<file path="config.mk">
export PLATFORM = ihp-sg13g2
export DESIGN_NAME = inst_loader
export DESIGN_NICKNAME = d
export VERILOG_FILES = /design/src/rtl/inst_loader_pkg.sv /design/src/rtl/inst_loader_byte_assembler.sv /design/src/rtl/inst_loader.sv
export SDC_FILE = /design/constraint.sdc
export NUM_CORES = 1
export LEC_CHECK = 0
export ABC_AREA = 1
export BUFFER_PORTS_ARGS = -buffer_cell sg13g2_buf_4
export CAP_MARGIN = 40
export CORE_MARGIN = 30
export CORE_UTILIZATION = 48
export DETAILED_ROUTE_END_ITERATION = 8
export PLACE_DENSITY = 0.78
export SYNTH_ARGS = -nofsm -noshare
export SYNTH_HDL_FRONTEND = slang
export SYNTH_SLANG_ARGS = --single-unit
</file>
<file path="constraint.sdc">
create_clock -name CLK -period 1.5 [get_ports CLK]
set_input_delay 0.075 -clock CLK [delete_from_list [all_inputs] [get_ports CLK]]
set_output_delay 0.075 -clock CLK [all_outputs]
set_load 0.03 [all_outputs]
</file>
<file path="src/rtl/inst_loader_pkg.sv">
// Shared types and constants for the instruction loader.
// Optional trailing checksum byte is enabled by defining INST_LOADER_CHECKSUM_EN.
package inst_loader_pkg;

    localparam int unsigned BYTES_PER_WORD = 4;
    localparam int unsigned BYTE_W         = 8;

    typedef enum logic [2:0] {
        IDLE,
        RECV,
        WRITE,
        DONE,
        ERR,
        CHK
    } state_e;

endpackage

</file>
<file path="src/rtl/inst_loader_byte_assembler.sv">
// Collects little-endian bytes into one instruction word; word_full_o is high
// for exactly the cycle after the fourth byte is accepted, until cleared.
module byte_assembler
    import inst_loader_pkg::*;
(
    input  logic                             clk_i,
    input  logic                             rst_i,
    input  logic                             clear_i,
    input  logic                             accept_i,
    input  logic [BYTE_W-1:0]                byte_i,
    output logic [BYTES_PER_WORD*BYTE_W-1:0] word_o,
    output logic [1:0]                       byte_cnt_o,
    output logic                             word_full_o
);

    logic [BYTES_PER_WORD*BYTE_W-1:0] word_q, word_d;
    logic [1:0]                       cnt_q, cnt_d;
    logic                             full_q, full_d;

    always_comb begin
        word_d = word_q;
        cnt_d  = cnt_q;
        full_d = full_q;
        if (clear_i) begin
            cnt_d  = '0;
            full_d = 1'b0;
        end else if (accept_i) begin
            word_d[BYTE_W*cnt_q +: BYTE_W] = byte_i;
            cnt_d  = cnt_q + 2'd1;
            full_d = (cnt_q == 2'd3);
        end
    end

    always_ff @(posedge clk_i) begin
        if (rst_i) begin
            word_q <= '0;
            cnt_q  <= '0;
            full_q <= 1'b0;
        end else begin
            word_q <= word_d;
            cnt_q  <= cnt_d;
            full_q <= full_d;
        end
    end

    assign word_o      = word_q;
    assign byte_cnt_o  = cnt_q;
    assign word_full_o = full_q;

endmodule

</file>
<file path="src/rtl/inst_loader.sv">
// Streams program bytes into instruction memory and holds the core in reset
// until loaded. Define INST_LOADER_CHECKSUM_EN for the trailing XOR check byte.
module inst_loader
    import inst_loader_pkg::*;
#(
    parameter int unsigned WORD_W = 32,
    parameter int unsigned DEPTH  = 80,
    parameter int unsigned ADDR_W = 64,
    parameter int unsigned LEN_W  = 16
) (
    input  logic              CLK,
    input  logic              RST,
    input  logic              start,
    input  logic [LEN_W-1:0]  prog_len,
    input  logic              byte_valid,
    input  logic [7:0]        byte_data,
    output logic              byte_ready,
    output logic              mem_wr_en,
    output logic [ADDR_W-1:0] mem_wr_addr,
    output logic [WORD_W-1:0] mem_wr_data,
    output logic              cpu_rst,
    output logic              done,
    output logic              err
);

    state_e           state_q, state_d;
    logic [LEN_W-1:0] len_q, len_d;
    logic [LEN_W-1:0] word_cnt_q, word_cnt_d;
    logic             cpu_rst_q, cpu_rst_d;
    logic             done_q, done_d;
    logic             err_q, err_d;
    logic             asm_clear, asm_accept, asm_full;
    logic [1:0]       asm_cnt;
    logic             len_bad;
`ifdef INST_LOADER_CHECKSUM_EN
    logic [7:0]       xor_q, xor_d;
`endif

    byte_assembler u_asm (
        .clk_i       (CLK),
        .rst_i       (RST),
        .clear_i     (asm_clear),
        .accept_i    (asm_accept),
        .byte_i      (byte_data),
        .word_o      (mem_wr_data),
        .byte_cnt_o  (asm_cnt),
        .word_full_o (asm_full)
    );

    assign len_bad = (prog_len == '0) || (prog_len > LEN_W'(DEPTH));

    always_ff @(posedge CLK) begin
        if (RST) state_q <= IDLE;
        else     state_q <= state_d;
    end

    always_comb begin
        state_d    = state_q;
        len_d      = len_q;
        word_cnt_d = word_cnt_q;
        asm_clear  = 1'b0;
        asm_accept = 1'b0;
        byte_ready = 1'b0;
`ifdef INST_LOADER_CHECKSUM_EN
        xor_d      = xor_q;
`endif
        case (state_q)
            IDLE, DONE, ERR: begin
                if (start) begin
                    if (len_bad) begin
                        state_d = ERR;
                    end else begin
                        state_d    = RECV;
                        len_d      = prog_len;
                        word_cnt_d = '0;
                        asm_clear  = 1'b1;
`ifdef INST_LOADER_CHECKSUM_EN
                        xor_d      = '0;
`endif
                    end
                end
            end
            RECV: begin
                byte_ready = 1'b1;
                if (byte_valid) begin
                    asm_accept = 1'b1;
`ifdef INST_LOADER_CHECKSUM_EN
                    xor_d = xor_q ^ byte_data;
`endif
                    if (asm_cnt == 2'd3) state_d = WRITE;
                end
            end
            WRITE: begin
                asm_clear  = 1'b1;
                word_cnt_d = word_cnt_q + 1'b1;
                if (word_cnt_q == len_q - 1'b1) begin
`ifdef INST_LOADER_CHECKSUM_EN
                    state_d = CHK;
`else
                    state_d = DONE;
`endif
                end else begin
                    state_d = RECV;
                end
            end
`ifdef INST_LOADER_CHECKSUM_EN
            CHK: begin
                byte_ready = 1'b1;
                if (byte_valid) state_d = (byte_data == xor_q) ? DONE : ERR;
            end
`endif
            default: state_d = IDLE;
        endcase

        // Status outputs are registered from the next state so they change on
        // the same edge as the state itself.
        cpu_rst_d = (state_d != DONE);
        done_d    = (state_d == DONE);
        err_d     = (state_d == ERR);
    end

    always_ff @(posedge CLK) begin
        if (RST) begin
            len_q      <= '0;
            word_cnt_q <= '0;
            cpu_rst_q  <= 1'b1;
            done_q     <= 1'b0;
            err_q      <= 1'b0;
`ifdef INST_LOADER_CHECKSUM_EN
            xor_q      <= '0;
`endif
        end else begin
            len_q      <= len_d;
            word_cnt_q <= word_cnt_d;
            cpu_rst_q  <= cpu_rst_d;
            done_q     <= done_d;
            err_q      <= err_d;
`ifdef INST_LOADER_CHECKSUM_EN
            xor_q      <= xor_d;
`endif
        end
    end

    // The assembler's full flag is high exactly during WRITE, so it doubles as
    // the registered write strobe; word_cnt_q holds the current index there.
    assign mem_wr_en   = asm_full;
    assign mem_wr_addr = ADDR_W'({word_cnt_q, 2'b00});
    assign cpu_rst     = cpu_rst_q;
    assign done        = done_q;
    assign err         = err_q;

endmodule

</file>
Word level (Yosys, flattened, before mapping) --
Index checks and enable logic that the tools add are counted.
Storage, ports and cells: logic and storage cells 54, output and inout port bits 101, register bits 73, input bits 28
Operators by class: reduce and logical (&&, ||, !) cells 9, bitwise gates (word level) 2, magnitude comparators 1, equality and inequality tests 11, shift-type cells 2, add/sub/neg operators 4, multiplexer cells 16
Operator list (number):
- $neg A5 Y34 | 1
- $shift A8 B34 Y32 const A | 1
- $shiftx A8 B34 Y32 | 1
- $bwmux W32 | 1
- $mux W16 | 2
- $pmux W16 S2 | 1
- $add A16 B1 Y16 const B | 1
- $eq A16 B16 Y1 | 1
- $gt A16 B7 Y1 const B | 1
- $logic_not A16 Y1 | 1
- $sub A16 B1 Y16 const B | 1
- $mux W3 | 4
- $eq A3 B2 Y1 const B | 3
- $pmux W3 S3 | 1
- $eq A3 B3 Y1 const B | 2
- $reduce_and A3 Y1 | 2
- $mux W1 | 5
- $ne A2 B2 Y1 const B | 2
- $eq A3 B1 Y1 const B | 1
- $logic_not A3 Y1 | 1
- $ne A3 B2 Y1 const B | 1
- $reduce_or A3 Y1 | 1
- $add A2 B1 Y2 const B | 1
- $eq A2 B2 Y1 const B | 1
- 7 further kinds | 8

Longest topological paths before layout --
Gate-level depths: netlist of run 1.
depth after elaboration 7, depth in mapped cells 18, depth with buffers taken out 18

Hierarchy --
A second synthesis of run 1 with hierarchy kept.
Second synthesis, totals: cell total of the unflattened synthesis 525, area, all modules 7351.5 µm²
Modules (own cells, without submodules):
- inst_loader | cells each 324, times used 1, seq. area each 1812.6 µm², area an instance 4252.5 µm²
- byte_assembler | cells each 201, times used 1, seq. area each 1714.6 µm², area an instance 3099.0 µm²

Worst setup path after synthesis of run 1 --
Ideal clock, no wire load.
path type register to register, from register word_cnt_q[0], to register word_cnt_q[15], stages on the path, launching flop included 17, clock period less this slack 1.699 ns, data arrival time 1.575 ns, data required time 1.376 ns, setup slack -0.199 ns, path buffers 0, library setup time 0.124 ns, cells stage by stage dfrbpq_1 > nand3_1 > nor2_2 > nand2_2 > nor2_2 > nand2_2 > nor2_2 > nand2_2 > nor2_2 > nand2_2 > nor2_2 > nand2_2 > nor2_2 > nand2_2 > xnor2_1 > a22oi_1 > nor2_1
Between the ends: longest elaborated chain between the ends 2
Ends and longest elaborated chain:
- from (decl) | line inst_loader.sv:28 | logic [LEN_W-1:0] word_cnt_q, word_cnt_d;
- from (signal assigned) | line inst_loader.sv:134 | word_cnt_q <= word_cnt_d;
- $add A16 B1 Y16 | line inst_loader.sv:95 | word_cnt_d = word_cnt_q + 1'b1;
- $pmux W16 S2 | line inst_loader.sv:67 | case (state_q)
Every way passes these cells. A chain may end at the register's enable or synchronous reset.

Worst setup path after layout of run 1 --
from register len_q[1], to register cpu_rst_q, in the netlist cpu_rst
Between the ends: longest elaborated chain between the ends 5
Ends and longest elaborated chain:
- from (decl) | line inst_loader.sv:27 | logic [LEN_W-1:0] len_q, len_d;
- from (signal assigned) | line inst_loader.sv:133 | len_q <= len_d;
- $sub A16 B1 Y16 | line inst_loader.sv:96 | if (word_cnt_q == len_q - 1'b1) begin
- $eq A16 B16 Y1 | line inst_loader.sv:96
- $mux W2 | line inst_loader.sv:96
- $pmux W3 S3 | line inst_loader.sv:67
- $ne A3 B2 Y1 | line inst_loader.sv:117 | cpu_rst_d = (state_d != DONE);
- to (signal assigned) | line inst_loader.sv:135 | cpu_rst_q <= cpu_rst_d;
- to (decl) | line inst_loader.sv:29 | logic cpu_rst_q, cpu_rst_d;
Every way passes these cells.

==> reports/summary.txt, run 1 <==
Run status: finished, violations left
Violations in the final reports: max-fanout violations, negative setup slack
Global-route usage over all layers: 7.02%
Highest ir drop seen on vdd: 8810 uV
Setup violations, final: 3
Final slew viol count: 0
TritonCTS clock tree: built
Hold Vio Cnt, Final: 0
Cell with the most instances on the worst path: sg13g2_nand3_1
End of the worst register-to-register path: cpu_rst
Overall die height: 181 microns
Switching portion of total power: 16.6%
Cell area reported after detailed placement: 8930 sq um
DRT antenna net count: 0
Diode count: 0
Source-to-sink clock delay at the later pin of the worst-skew pair: 0.33 ns
Layout cell share with drive strength beyond 1: 19.2%
Worst Hold Launch: prog_len[7]
Worst slew margin relative to its limit: 89.6%
Post-route DRC: 0
Number of buffers and inverters on the critical path: 2
Number of nets in the layout: 746
Arrival time at the worst endpoint: 1.87 ns
Pins over their fanout limit: 1
Post-detail-place hpwl: 13.9 mm
Overall die area: 32600 sq um
Sequential share of power: 62.1%
Most common cell after layout, fill and taps aside: sg13g2_inv_1
RSZ-0062 raised after global routing: yes
Total number of H-tree levels: 4
Cell type of the slowest stage on the worst timing path: sg13g2_dfrbpq_2
Worst Path Max Fanout: 4
Vias per cell: 5.07
Total wire length: 17.2 mm
Minimum setup slack in the final design: -0.160 ns
Layout overhead on the synthesized area: 40.2%
Type of the worst min-delay path: primary input to flop
Flops & latches, synth: 72
Power density cells: 427 nW/um^2
Ranking of synthesized cells by area: sg13g2_dfrbpq_1 (51%), sg13g2_a21oi_1 (6.9%), sg13g2_buf_1 (6.9%), sg13g2_o21ai_1 (6.6%), sg13g2_inv_1 (5.8%)
First-pass GRT wire length: 26.0 mm
Gate count of the mapped netlist: 484
Total CTS buffers: 17
Kind of start point of the critical path: flop
Starting utilization of the core area: 49.6%
Switching power of the nets: 0.693 mW
Clock slew seen by the registers of the worst setup and hold paths: 0.03 ns
Std-Cell Core Area: 14100 sq um
Max-capacitance violation count: 0
Io pins: 129
Number of tap cells inserted: 0
Part of the Yosys area used for sequential elements: 50.5%
Smallest hold slack: 0.171 ns
Internal power component: 3.49 mW
Hold Path Stages: 6
Worst reg2reg path depth: 16
Clock network fraction of design power: 32.3%
Total via count after detailed routing: 3669
Total of buffers placed on input and output ports: 80
Final non-filler cell area: 9790 sq um
Max Root-Sink Buffers: 2
WL Metal2: 9.36 mm
Clock sink count: 72
Min Tclk post-route: 1.66 ns
Setup slack, reg-to-reg: -0.16 ns
Chain of cells forming the critical path: nor2_2 -> nand3_1 -> nor3_2 -> nand3_1 -> buf_2 -> nor3_2 -> nand3_1 -> buf_1 -> nand2_2 -> nand2_2 -> nand2_2 -> nand3_1 -> nor2b_1 -> nand3_1 -> nand2_1 -> nand2_1
Synth warnings: 1
Required time of the worst setup path: 1.71 ns
End of the worst hold path: state_q[2]
Overall overflow remaining after global route: 0
Post-Syn Area per Cell: 14.4 sq um
Clk Tree Root Cell: sg13g2_buf_4
Number of unique standard cell types used by synthesis: 25
Worst-margin pin slew: 0.261 ns
Static leakage: 337 nW
Setup crit end kind: flop
Mean routed wirelength per cell: 23.7 microns
Die Wd: 181 microns
Standard-cell rows: 31
Metal4 routed WL: 657 microns
Top-area cell type share of the netlist area: 50.5%
Most frequent cells in the layout: sg13g2_inv_1 (83), sg13g2_buf_4 (81), sg13g2_tiehi (72)
Path type of the worst setup path: flop to flop
DRC marker count from the first detailed-route iteration: 202
Part of the cycle the worst path needs: 111%
Maximum number of pins on one net before global-route repair: 17
Most area-hungry cell type in the Yosys netlist: sg13g2_dfrbpq_1
Area of the mapped netlist: 6980 sq um
Peak clock frequency supported by timing: 0.602 GHz
Vias in the first global route: 3764
Routed length on Metal3: 7.16 mm
Routability Congestion: 0.576
Maximum cell stage delay along the critical path: 0.19 ns
Number of iterations in the first detailed-routing pass: 4
Kind of cell adding the most delay to the critical path: simple AND/OR/NAND/NOR gates
Antenna violations before repair: 0
Fin Clk Skew: 0.00535 ns
Combinational group share of total power: 5.6%
Start of the worst register-to-register path: len_q[1]
worst max-delay path by stage:
stage                          end           from  cells past startpoint
finish                     cpu_rst       len_q[1]                     16
detailed placement         cpu_rst       len_q[0]                     17
floorplan           word_cnt_q[15]  word_cnt_q[0]                     16
CTS                        cpu_rst       len_q[1]                     15
global placement           cpu_rst       len_q[0]                     15
global route            state_q[1]       len_q[0]                     15
power by group through the flow:
| stage | combinational [mW] | sequential (mW) | clock, mW |
|---|---|---|---|
| after floorplan | 0.144 | 2.62 | 0 |
| after CTS | 0.216 | 2.59 | 1.38 |
| after global placement | 0.184 | 2.62 | 0 |
| after global routing | 0.256 | 2.59 | 1.45 |
| final | 0.235 | 2.59 | 1.35 |
| after detailed placement | 0.186 | 2.62 | 0 |
cells in the mapped netlist:
master            n
sg13g2_a21o_1     1
sg13g2_a21oi_1   53
sg13g2_a221oi_1   4
sg13g2_a22oi_1   12
sg13g2_and4_1     1
sg13g2_buf_1     66
sg13g2_buf_8      1
sg13g2_dfrbpq_1  72
sg13g2_inv_1     75
sg13g2_nand2_1   45
sg13g2_nand2_2    6
sg13g2_nand2b_1   2
sg13g2_nand3_1   13
sg13g2_nand4_1    4
sg13g2_nor2_1    21
sg13g2_nor2_2     8
sg13g2_nor2b_1    7
sg13g2_nor3_1    15
sg13g2_nor3_2     3
sg13g2_nor4_1     3
sg13g2_o21ai_1   51
sg13g2_tiehi      1
sg13g2_tielo      1
sg13g2_xnor2_1   16
sg13g2_xor2_1     3
worst min-delay path, cell delays in order:
cell and delay [ns]:
sg13g2_buf_4 0.06, sg13g2_nor2_1 0.03, sg13g2_and4_1 0.08, sg13g2_nand2_1 0.06, sg13g2_inv_1 0.04, sg13g2_nor3_1 0.08
area by class of cell:
cell class | count | area (sq um)
tie cells | 120 | 871
inverters | 75 | 408
fillers | 656 | 4270
clock buffers | 17 | 392
clock inverters | 8 | 43.5
multi-input cells | 268 | 2570
repair buffers | 164 | 1970
flip-flops and latches | 72 | 3540
layer usage:
layer   GRT usage (%)  up-vias  share of wire [%]
Metal1              -     1937                  -
Metal2           17.8     1642                 54
Metal3           10.7       90                 42
Metal4          0.493        0                3.8
Metal5              0        -                  0
state kept, by name, indices dropped and copies added (netlist names):
name and flops:
word_cnt_q 16, u_asm.byte_cnt_o 2, state_q 3, done 1
u_asm.word_o 32, cpu_rst 1, u_asm.word_full_o 1, len_q 16
kinds of logic (layout without fill, tap and decap cells):
family,Yosys count,in the layout,synth area share [%]
buffers and inverters,142,264,13.0
AND/OR/NAND/NOR,128,128,15.9
AO/OA/AOI/OAI,121,121,16.4
flip-flops,72,72,50.5
XOR/XNOR,19,19,3.95
other,2,120,0.208
what timing repair did:
item                                    in CTS  in global routing
hold buffers                                17                  1
setup buffers                                1                  7
pin swaps                                    7                  7
endpoints found under the setup margin       4                 25
gates resized for setup                      3                 15
endpoints found under the hold margin       43                  1
per-stage QoR:
stage,total power [mW],utilization (%),TNS (ns),instances,setup WS (ns)
finish,4.18,69.6,-0.471,724,-0.160
global route,4.30,69.6,-1.24,724,-0.334
CTS,4.19,68.7,-0.389,716,-0.123
detailed placement,2.81,63.5,-0.228,673,-0.0741
global placement,2.81,63.5,-0.0522,673,-0.0279
floorplan,2.77,-,-1.46,602,-0.119
Note: power is estimated with default switching activity, not from simulation.
==> run 2: changes to the inputs <==
- ABC_AREA: 1 -> 0
- CORE_UTILIZATION: 48 -> 40
- PLACE_DENSITY: 0.78 -> 0.66
- SLEW_MARGIN: default -> 40
==> reports/summary.txt, run 2 <==
Run status: finished, violations left
Violations in the final reports: max-fanout violations
Total CTS buffers: 17 (unchanged)
Number of flip-flops under the largest register name: 32 (unchanged)
Number of iterations in the first detailed-routing pass: 4 (unchanged)
Arrival time at the worst endpoint: 1.63 ns (-0.24 ns)
Max Root-Sink Buffers: 2 (unchanged)
Minimum setup slack in the final design: 0.0817 ns (+0.242 ns)
Total via count after detailed routing: 3590 (-2.2%)
RSZ-0062 raised after global routing: no
Fin Clk Skew: 0.00464 ns (-0.000705 ns)
Worst-margin pin slew: 0.308 ns (+0.0475 ns)
Standard-cell rows: 35 (+13%)
Type of the worst min-delay path: primary input to flop
Post-placement setup slack: 0.0426 ns (+0.117 ns)
Routability Congestion: 0.593 (+2.9%)
Layout overhead on the synthesized area: 35.2%
Overall die height: 194 microns (+7.5%)
Maximum number of pins on one net before global-route repair: 17 (unchanged)
Total wire length: 17.6 mm (+2.4%)
Commonest register cell after synthesis: sg13g2_dfrbpq_1
Number of unique standard cell types used by synthesis: 35 (+40%)
Number of nets in the layout: 709 (-5.0%)
Layout cell share with drive strength beyond 1: 15.7% (-3.5 points)
Overall overflow remaining after global route: 0 (unchanged)
Part of the cycle the worst path needs: 94.6% (-16 points)
Top-area cell type share of the netlist area: 49.0% (-1.5 points)
Most frequent cells in the layout: sg13g2_buf_4 (81), sg13g2_nand2_1 (74), sg13g2_tiehi (72)
DRT antenna net count: 0 (unchanged)
Hold Vio Cnt, Final: 0 (unchanged)
Total of buffers placed on input and output ports: 80 (unchanged)
Total power draw: 4.18 mW (about the same)
Flops & latches, synth: 72 (unchanged)
Area of the mapped netlist: 7190 sq um (+3.1%)
Min Tclk post-route: 1.42 ns (-0.242 ns)
Clk Tree Root Cell: sg13g2_buf_4
Required time of the worst setup path: 1.71 ns (about the same)
Worst Path Max Fanout: 6 (+2)
Count of fill cells added during filler insertion: 990 (+51%)
Die Wd: 194 microns (+7.5%)
Smallest hold slack: 0.0594 ns (-0.112 ns)
Vias per cell: 5.23 (+3.1%)
Ranking of synthesized cells by area: sg13g2_dfrbpq_1 (49%), sg13g2_a21oi_1 (7.9%), sg13g2_nand2_1 (7.5%), sg13g2_buf_1 (6.0%), sg13g2_nor2_1 (3.0%)
Antenna violations before repair: 0 (unchanged)
Post-Syn Area per Cell: 15.2 sq um (+5.5%)
Mean routed wirelength per cell: 25.6 microns (+7.9%)
Util after Layout: 55.1% (-15 points)
Most instantiated library cell after synthesis: sg13g2_nand2_1
Worst slew margin relative to its limit: 87.7% (-1.9 points)
DRC marker count from the first detailed-route iteration: 148 (-27%)
Starting utilization of the core area: 40.8% (-8.9 points)
Post-detail-place hpwl: 14.3 mm (+2.7%)
Setup crit end kind: flop
Cell area reported after detailed placement: 8990 sq um (+0.69%)
Kind of start point of the critical path: flop
Most area-hungry cell type in the Yosys netlist: sg13g2_dfrbpq_1
Clock slew seen by the registers of the worst setup and hold paths: 0.03 ns (about the same)
Number of placed instances, taps included: 643 (-4.5%)
Total number of H-tree levels: 4 (unchanged)
Path type of the worst setup path: flop to flop
Most common cell after layout, fill and taps aside: sg13g2_buf_4
Setup violations, final: 0 (-3)
Leading post-synthesis cells by instance count: sg13g2_nand2_1 (74), sg13g2_dfrbpq_1 (72), sg13g2_a21oi_1 (63)
Overall die area: 37700 sq um (+16%)
Diode count: 0 (unchanged)
Power density cells: 430 nW/um^2 (+0.74%)
Max-capacitance violation count: 0 (unchanged)
TritonCTS clock tree: built
Vias in the first global route: 3715 (-1.3%)
Aggregate negative setup slack: 0 ns (+0.471 ns)
Non-filler cells in the finished layout: 687 (-5.1%)
Global-route usage over all layers: 6.37% (-0.65 points)
Gate count of the mapped netlist: 473 (-2.3%)
Post-route DRC: 0 (unchanged)
Highest ir drop seen on vdd: 4280 uV (-51%)
Part of the Yosys area used for sequential elements: 49.0% (-1.5 points)
Std-Cell Core Area: 17700 sq um (+26%)
Clock sink count: 72 (unchanged)
Number of tap cells inserted: 0 (unchanged)
Synth warnings: 1 (unchanged)
Peak clock frequency supported by timing: 0.705 GHz (+17%)
Static leakage: 550 nW (+63%)
Io pins: 129 (unchanged)
Final non-filler cell area: 9720 sq um (-0.65%)
Final slew viol count: 0 (unchanged)
First-pass GRT wire length: 26.0 mm (+0.25%)
Source-to-sink clock delay at the later pin of the worst-skew pair: 0.34 ns (about the same)
Pins over their fanout limit: 1 (unchanged)
-- run 2: area by class of cell --
class | instances | area [sq um] | area share [%]
inverter | 12 | 65.3 | 0.672
multi-input combinational | 325 | 3130 | 32.2
tie | 120 | 871 | 8.96
clock buffer | 17 | 392 | 4.03
clock inverter | 8 | 43.5 | 0.448
sequential | 72 | 3530 | 36.3
timing repair buffer | 133 | 1690 | 17.4
-- run 2: power by group --
part | switching (mW) | total, mW | internal [mW]
Sequential | 0.00115 | 2.59 | 2.59
Combinational | 0.151 | 0.218 | 0.0664
Clock | 0.553 | 1.37 | 0.819
-- run 2: worst max-delay path, stage by stage (launching register included) --
cell	delay [ns]
sg13g2_dfrbpq_1	0.22
sg13g2_or3_2	0.20
sg13g2_or4_1	0.20
sg13g2_mux2_1	0.14
sg13g2_a221oi_1	0.21
sg13g2_a21oi_1	0.13
sg13g2_or4_1	0.20
-- run 2: path summary, 6_finish.rpt --
check,from,end,slack [ns],cells after the start
max,len_q[1],cpu_rst,0.08,6
min,byte_valid,u_asm.word_full_o,0.06,5
max reg2reg,len_q[1],cpu_rst,0.08,6
min reg2reg,len_q[15],len_q[15],0.28,1
-- run 2: cell families after synthesis --
family / synth area share [%]
flip-flops: 49.0
AO/OA/AOI/OAI: 11.0
other: 0.202
buffers and inverters: 7.39
multiplexers: 1.79
AND/OR/NAND/NOR: 26.8
XOR/XNOR: 3.83
-- run 2: metal layers --
metal,vias up,global-route usage [%],wire (microns)
Metal5,-,0,0
Metal4,0,0,236
Metal3,43,10.8,8230
Metal2,1617,15.1,9140
Metal1,1930,-,-
-- run 2: what timing repair did --
item,4_1_cts,5_1_grt
setup endpoints to repair,0,2
setup buffers,0,3
hold endpoints to repair,41,0
gates resized for setup,0,2
hold buffers,16,0
==> run 3: changes to the inputs <==
- PLACE_DENSITY: 0.66 -> 0.63
- clock period: 1.5 -> 1.4 ns (I/O delays scaled with it)
==> reports/summary.txt, run 3 (synthesis results as in run 2) <==
Run status: finished, violations left
Violations in the final reports: max-fanout violations
Util after Layout: 56.3% (+1.2 points)
Overall die height: 194 microns (unchanged)
Max-capacitance violation count: 0 (unchanged)
Layout overhead on the synthesized area: 38.1%
WL Metal2: 9.38 mm (+2.6%)
Count of fill cells added during filler insertion: 1003 (+1.3%)
Clock slew seen by the registers of the worst setup and hold paths: 0.03 ns (about the same)
Minimum setup slack in the final design: 0.0292 ns (-0.0524 ns)
Pins over their fanout limit: 1 (unchanged)
Total wire length: 18.1 mm (+3.0%)
TritonCTS clock tree: built
Setup slack, reg-to-reg: 0.03 ns (-0.05 ns)
Total power draw: 4.47 mW (+6.8%)
Post-placement setup slack: -0.0263 ns (-0.0689 ns)
Static leakage: 532 nW (-3.3%)
Maximum number of pins on one net before global-route repair: 17 (unchanged)
Post-detail-place hpwl: 14.5 mm (+1.6%)
Overall die area: 37700 sq um (unchanged)
Max Root-Sink Buffers: 2 (unchanged)
RSZ-0062 raised after global routing: yes
DRC marker count from the first detailed-route iteration: 186 (+26%)
Total number of H-tree levels: 4 (unchanged)
Worst-margin pin slew: 0.258 ns (-0.0508 ns)
Post-route DRC: 0 (unchanged)
Start of the worst register-to-register path: len_q[10]
Vias per cell: 5.25 (+0.38%)
Starting utilization of the core area: 40.8% (unchanged)
Path type of the worst setup path: flop to flop
Antenna violations before repair: 0 (unchanged)
Min Tclk post-route: 1.37 ns (-0.0476 ns)
Part of the cycle the worst path needs: 97.9% (+3.4 points)
Non-filler cells in the finished layout: 709 (+3.2%)
Power density cells: 450 nW/um^2 (+4.5%)
Highest ir drop seen on vdd: 8170 uV (+91%)
Routed length on Metal3: 8.34 mm (+1.4%)
Hold Path Stages: 5 (unchanged)
Number of nets in the layout: 731 (+3.1%)
Worst Path Max Fanout: 4 (-2)
Std-Cell Core Area: 17700 sq um (unchanged)
Total CTS buffers: 17 (unchanged)
Mean routed wirelength per cell: 25.6 microns (-0.22%)
Final slew viol count: 0 (unchanged)
End of the worst register-to-register path: cpu_rst
Peak clock frequency supported by timing: 0.730 GHz (+3.5%)
Vias in the first global route: 3863 (+4.0%)
Worst Hold Launch: byte_valid
Number of iterations in the first detailed-routing pass: 4 (unchanged)
Required time of the worst setup path: 1.61 ns (-0.10 ns)
End of the worst hold path: u_asm.word_full_o
Routability Congestion: 0.574 (-3.2%)
Clock sink count: 72 (unchanged)
Setup crit end kind: flop
Diode count: 0 (unchanged)
Number of placed instances, taps included: 654 (+1.7%)
Io pins: 129 (unchanged)
Type of the worst min-delay path: primary input to flop
Most frequent cells in the layout: sg13g2_buf_4 (82), sg13g2_nand2_1 (72), sg13g2_tiehi (72)
Total via count after detailed routing: 3719 (+3.6%)
Worst reg2reg path depth: 7 (+1)
Layout cell share with drive strength beyond 1: 17.3% (+1.6 points)
Clk Tree Root Cell: sg13g2_buf_4
Fin Clk Skew: 0.00866 ns (+0.00402 ns)
Total of buffers placed on input and output ports: 80 (unchanged)
Most common cell after layout, fill and taps aside: sg13g2_buf_4
Die Wd: 194 microns (unchanged)
Source-to-sink clock delay at the later pin of the worst-skew pair: 0.33 ns (about the same)
Metal4 routed WL: 391 microns (+66%)
Kind of start point of the critical path: flop
Hold Vio Cnt, Final: 0 (unchanged)
Arrival time at the worst endpoint: 1.58 ns (-0.05 ns)
Number of tap cells inserted: 0 (unchanged)
DRT antenna net count: 0 (unchanged)
Overall overflow remaining after global route: 0 (unchanged)
Setup violations, final: 0 (unchanged)
Standard-cell rows: 35 (unchanged)
Global-route usage over all layers: 6.53% (+0.15 points)
Worst slew margin relative to its limit: 89.7% (+2.0 points)
First-pass GRT wire length: 27.0 mm (+3.6%)
Number of flip-flops under the largest register name: 32 (unchanged)
[run 3: cell count changes in the layout (fill, tap and decap cells not counted), moves of 2 or more]
cell,delta
sg13g2_nand2_2,+2
sg13g2_nor4_2,+2
sg13g2_nand2_1,-2
sg13g2_buf_2,+5
sg13g2_dfrbpq_1,-4
sg13g2_buf_1,+16
sg13g2_dfrbpq_2,+4
sg13g2_nor4_1,-2
[run 3: stage by stage]
stage	setup TNS (ns)	cell area (sq um)	hold slack, ns
6_report	0	9940	0.0514
2_1_floorplan	0	8050	0.176
3_5_place_dp	-0.0382	9070	0.219
5_1_grt	-0.181	9940	0.0304
3_3_place_gp	0	9070	0.222
4_1_cts	0	9820	0.0316
[run 3: where the power goes]
group,switching (mW),total (mW),internal (mW)
Clock,0.576,1.45,0.877
Sequential,0.00124,2.78,2.78
Combinational,0.163,0.235,0.0717
[run 3: layout make-up]
| cell class | instances | area, sq um | area share, % |
|---|---|---|---|
| flip-flops and latches | 72 | 3540 | 35.6 |
| multi-input cells | 325 | 3160 | 31.8 |
| repair buffers | 155 | 1870 | 18.8 |
| tie cells | 120 | 871 | 8.76 |
| clock buffers | 17 | 392 | 3.94 |
| inverters | 12 | 65.3 | 0.657 |
| clock inverters | 8 | 43.5 | 0.438 |
[run 3: worst max-delay path by stage]
stage	from	cells after the start	endpoint
floorplan	word_cnt_q[0]	6	word_cnt_q[15]
global placement	len_q[0]	6	cpu_rst
detailed placement	len_q[0]	6	cpu_rst
CTS	len_q[1]	6	done
global route	len_q[3]	7	cpu_rst
finish	len_q[10]	7	cpu_rst
[run 3: worst max-delay path, stage by stage, from the launching register on]
cell and delay, ns:
sg13g2_dfrbpq_1 0.21, sg13g2_nor4_1 0.25, sg13g2_nand4_1 0.17, sg13g2_buf_2 0.12, sg13g2_or4_1 0.20, sg13g2_nand4_1 0.07
sg13g2_nor2_1 0.06, sg13g2_or4_1 0.18
[run 3: what timing repair did]
item	4_1_cts	5_1_grt
hold endpoints to repair	39	0
pin swaps	5	10
gates resized for setup	4	10
setup buffers	6	8
hold buffers	16	0
setup endpoints to repair	2	39
[run 3: per-layer routing]
| metal | global-route usage (%) | vias to the layer above | part of all wire [%] |
|---|---|---|---|
| Metal1 | - | 1978 | - |
| Metal4 | 0.0480 | 4 | 2.2 |
| Metal2 | 15.5 | 1657 | 52 |
| Metal5 | 0 | - | 0.066 |
| Metal3 | 11.1 | 80 | 46 |
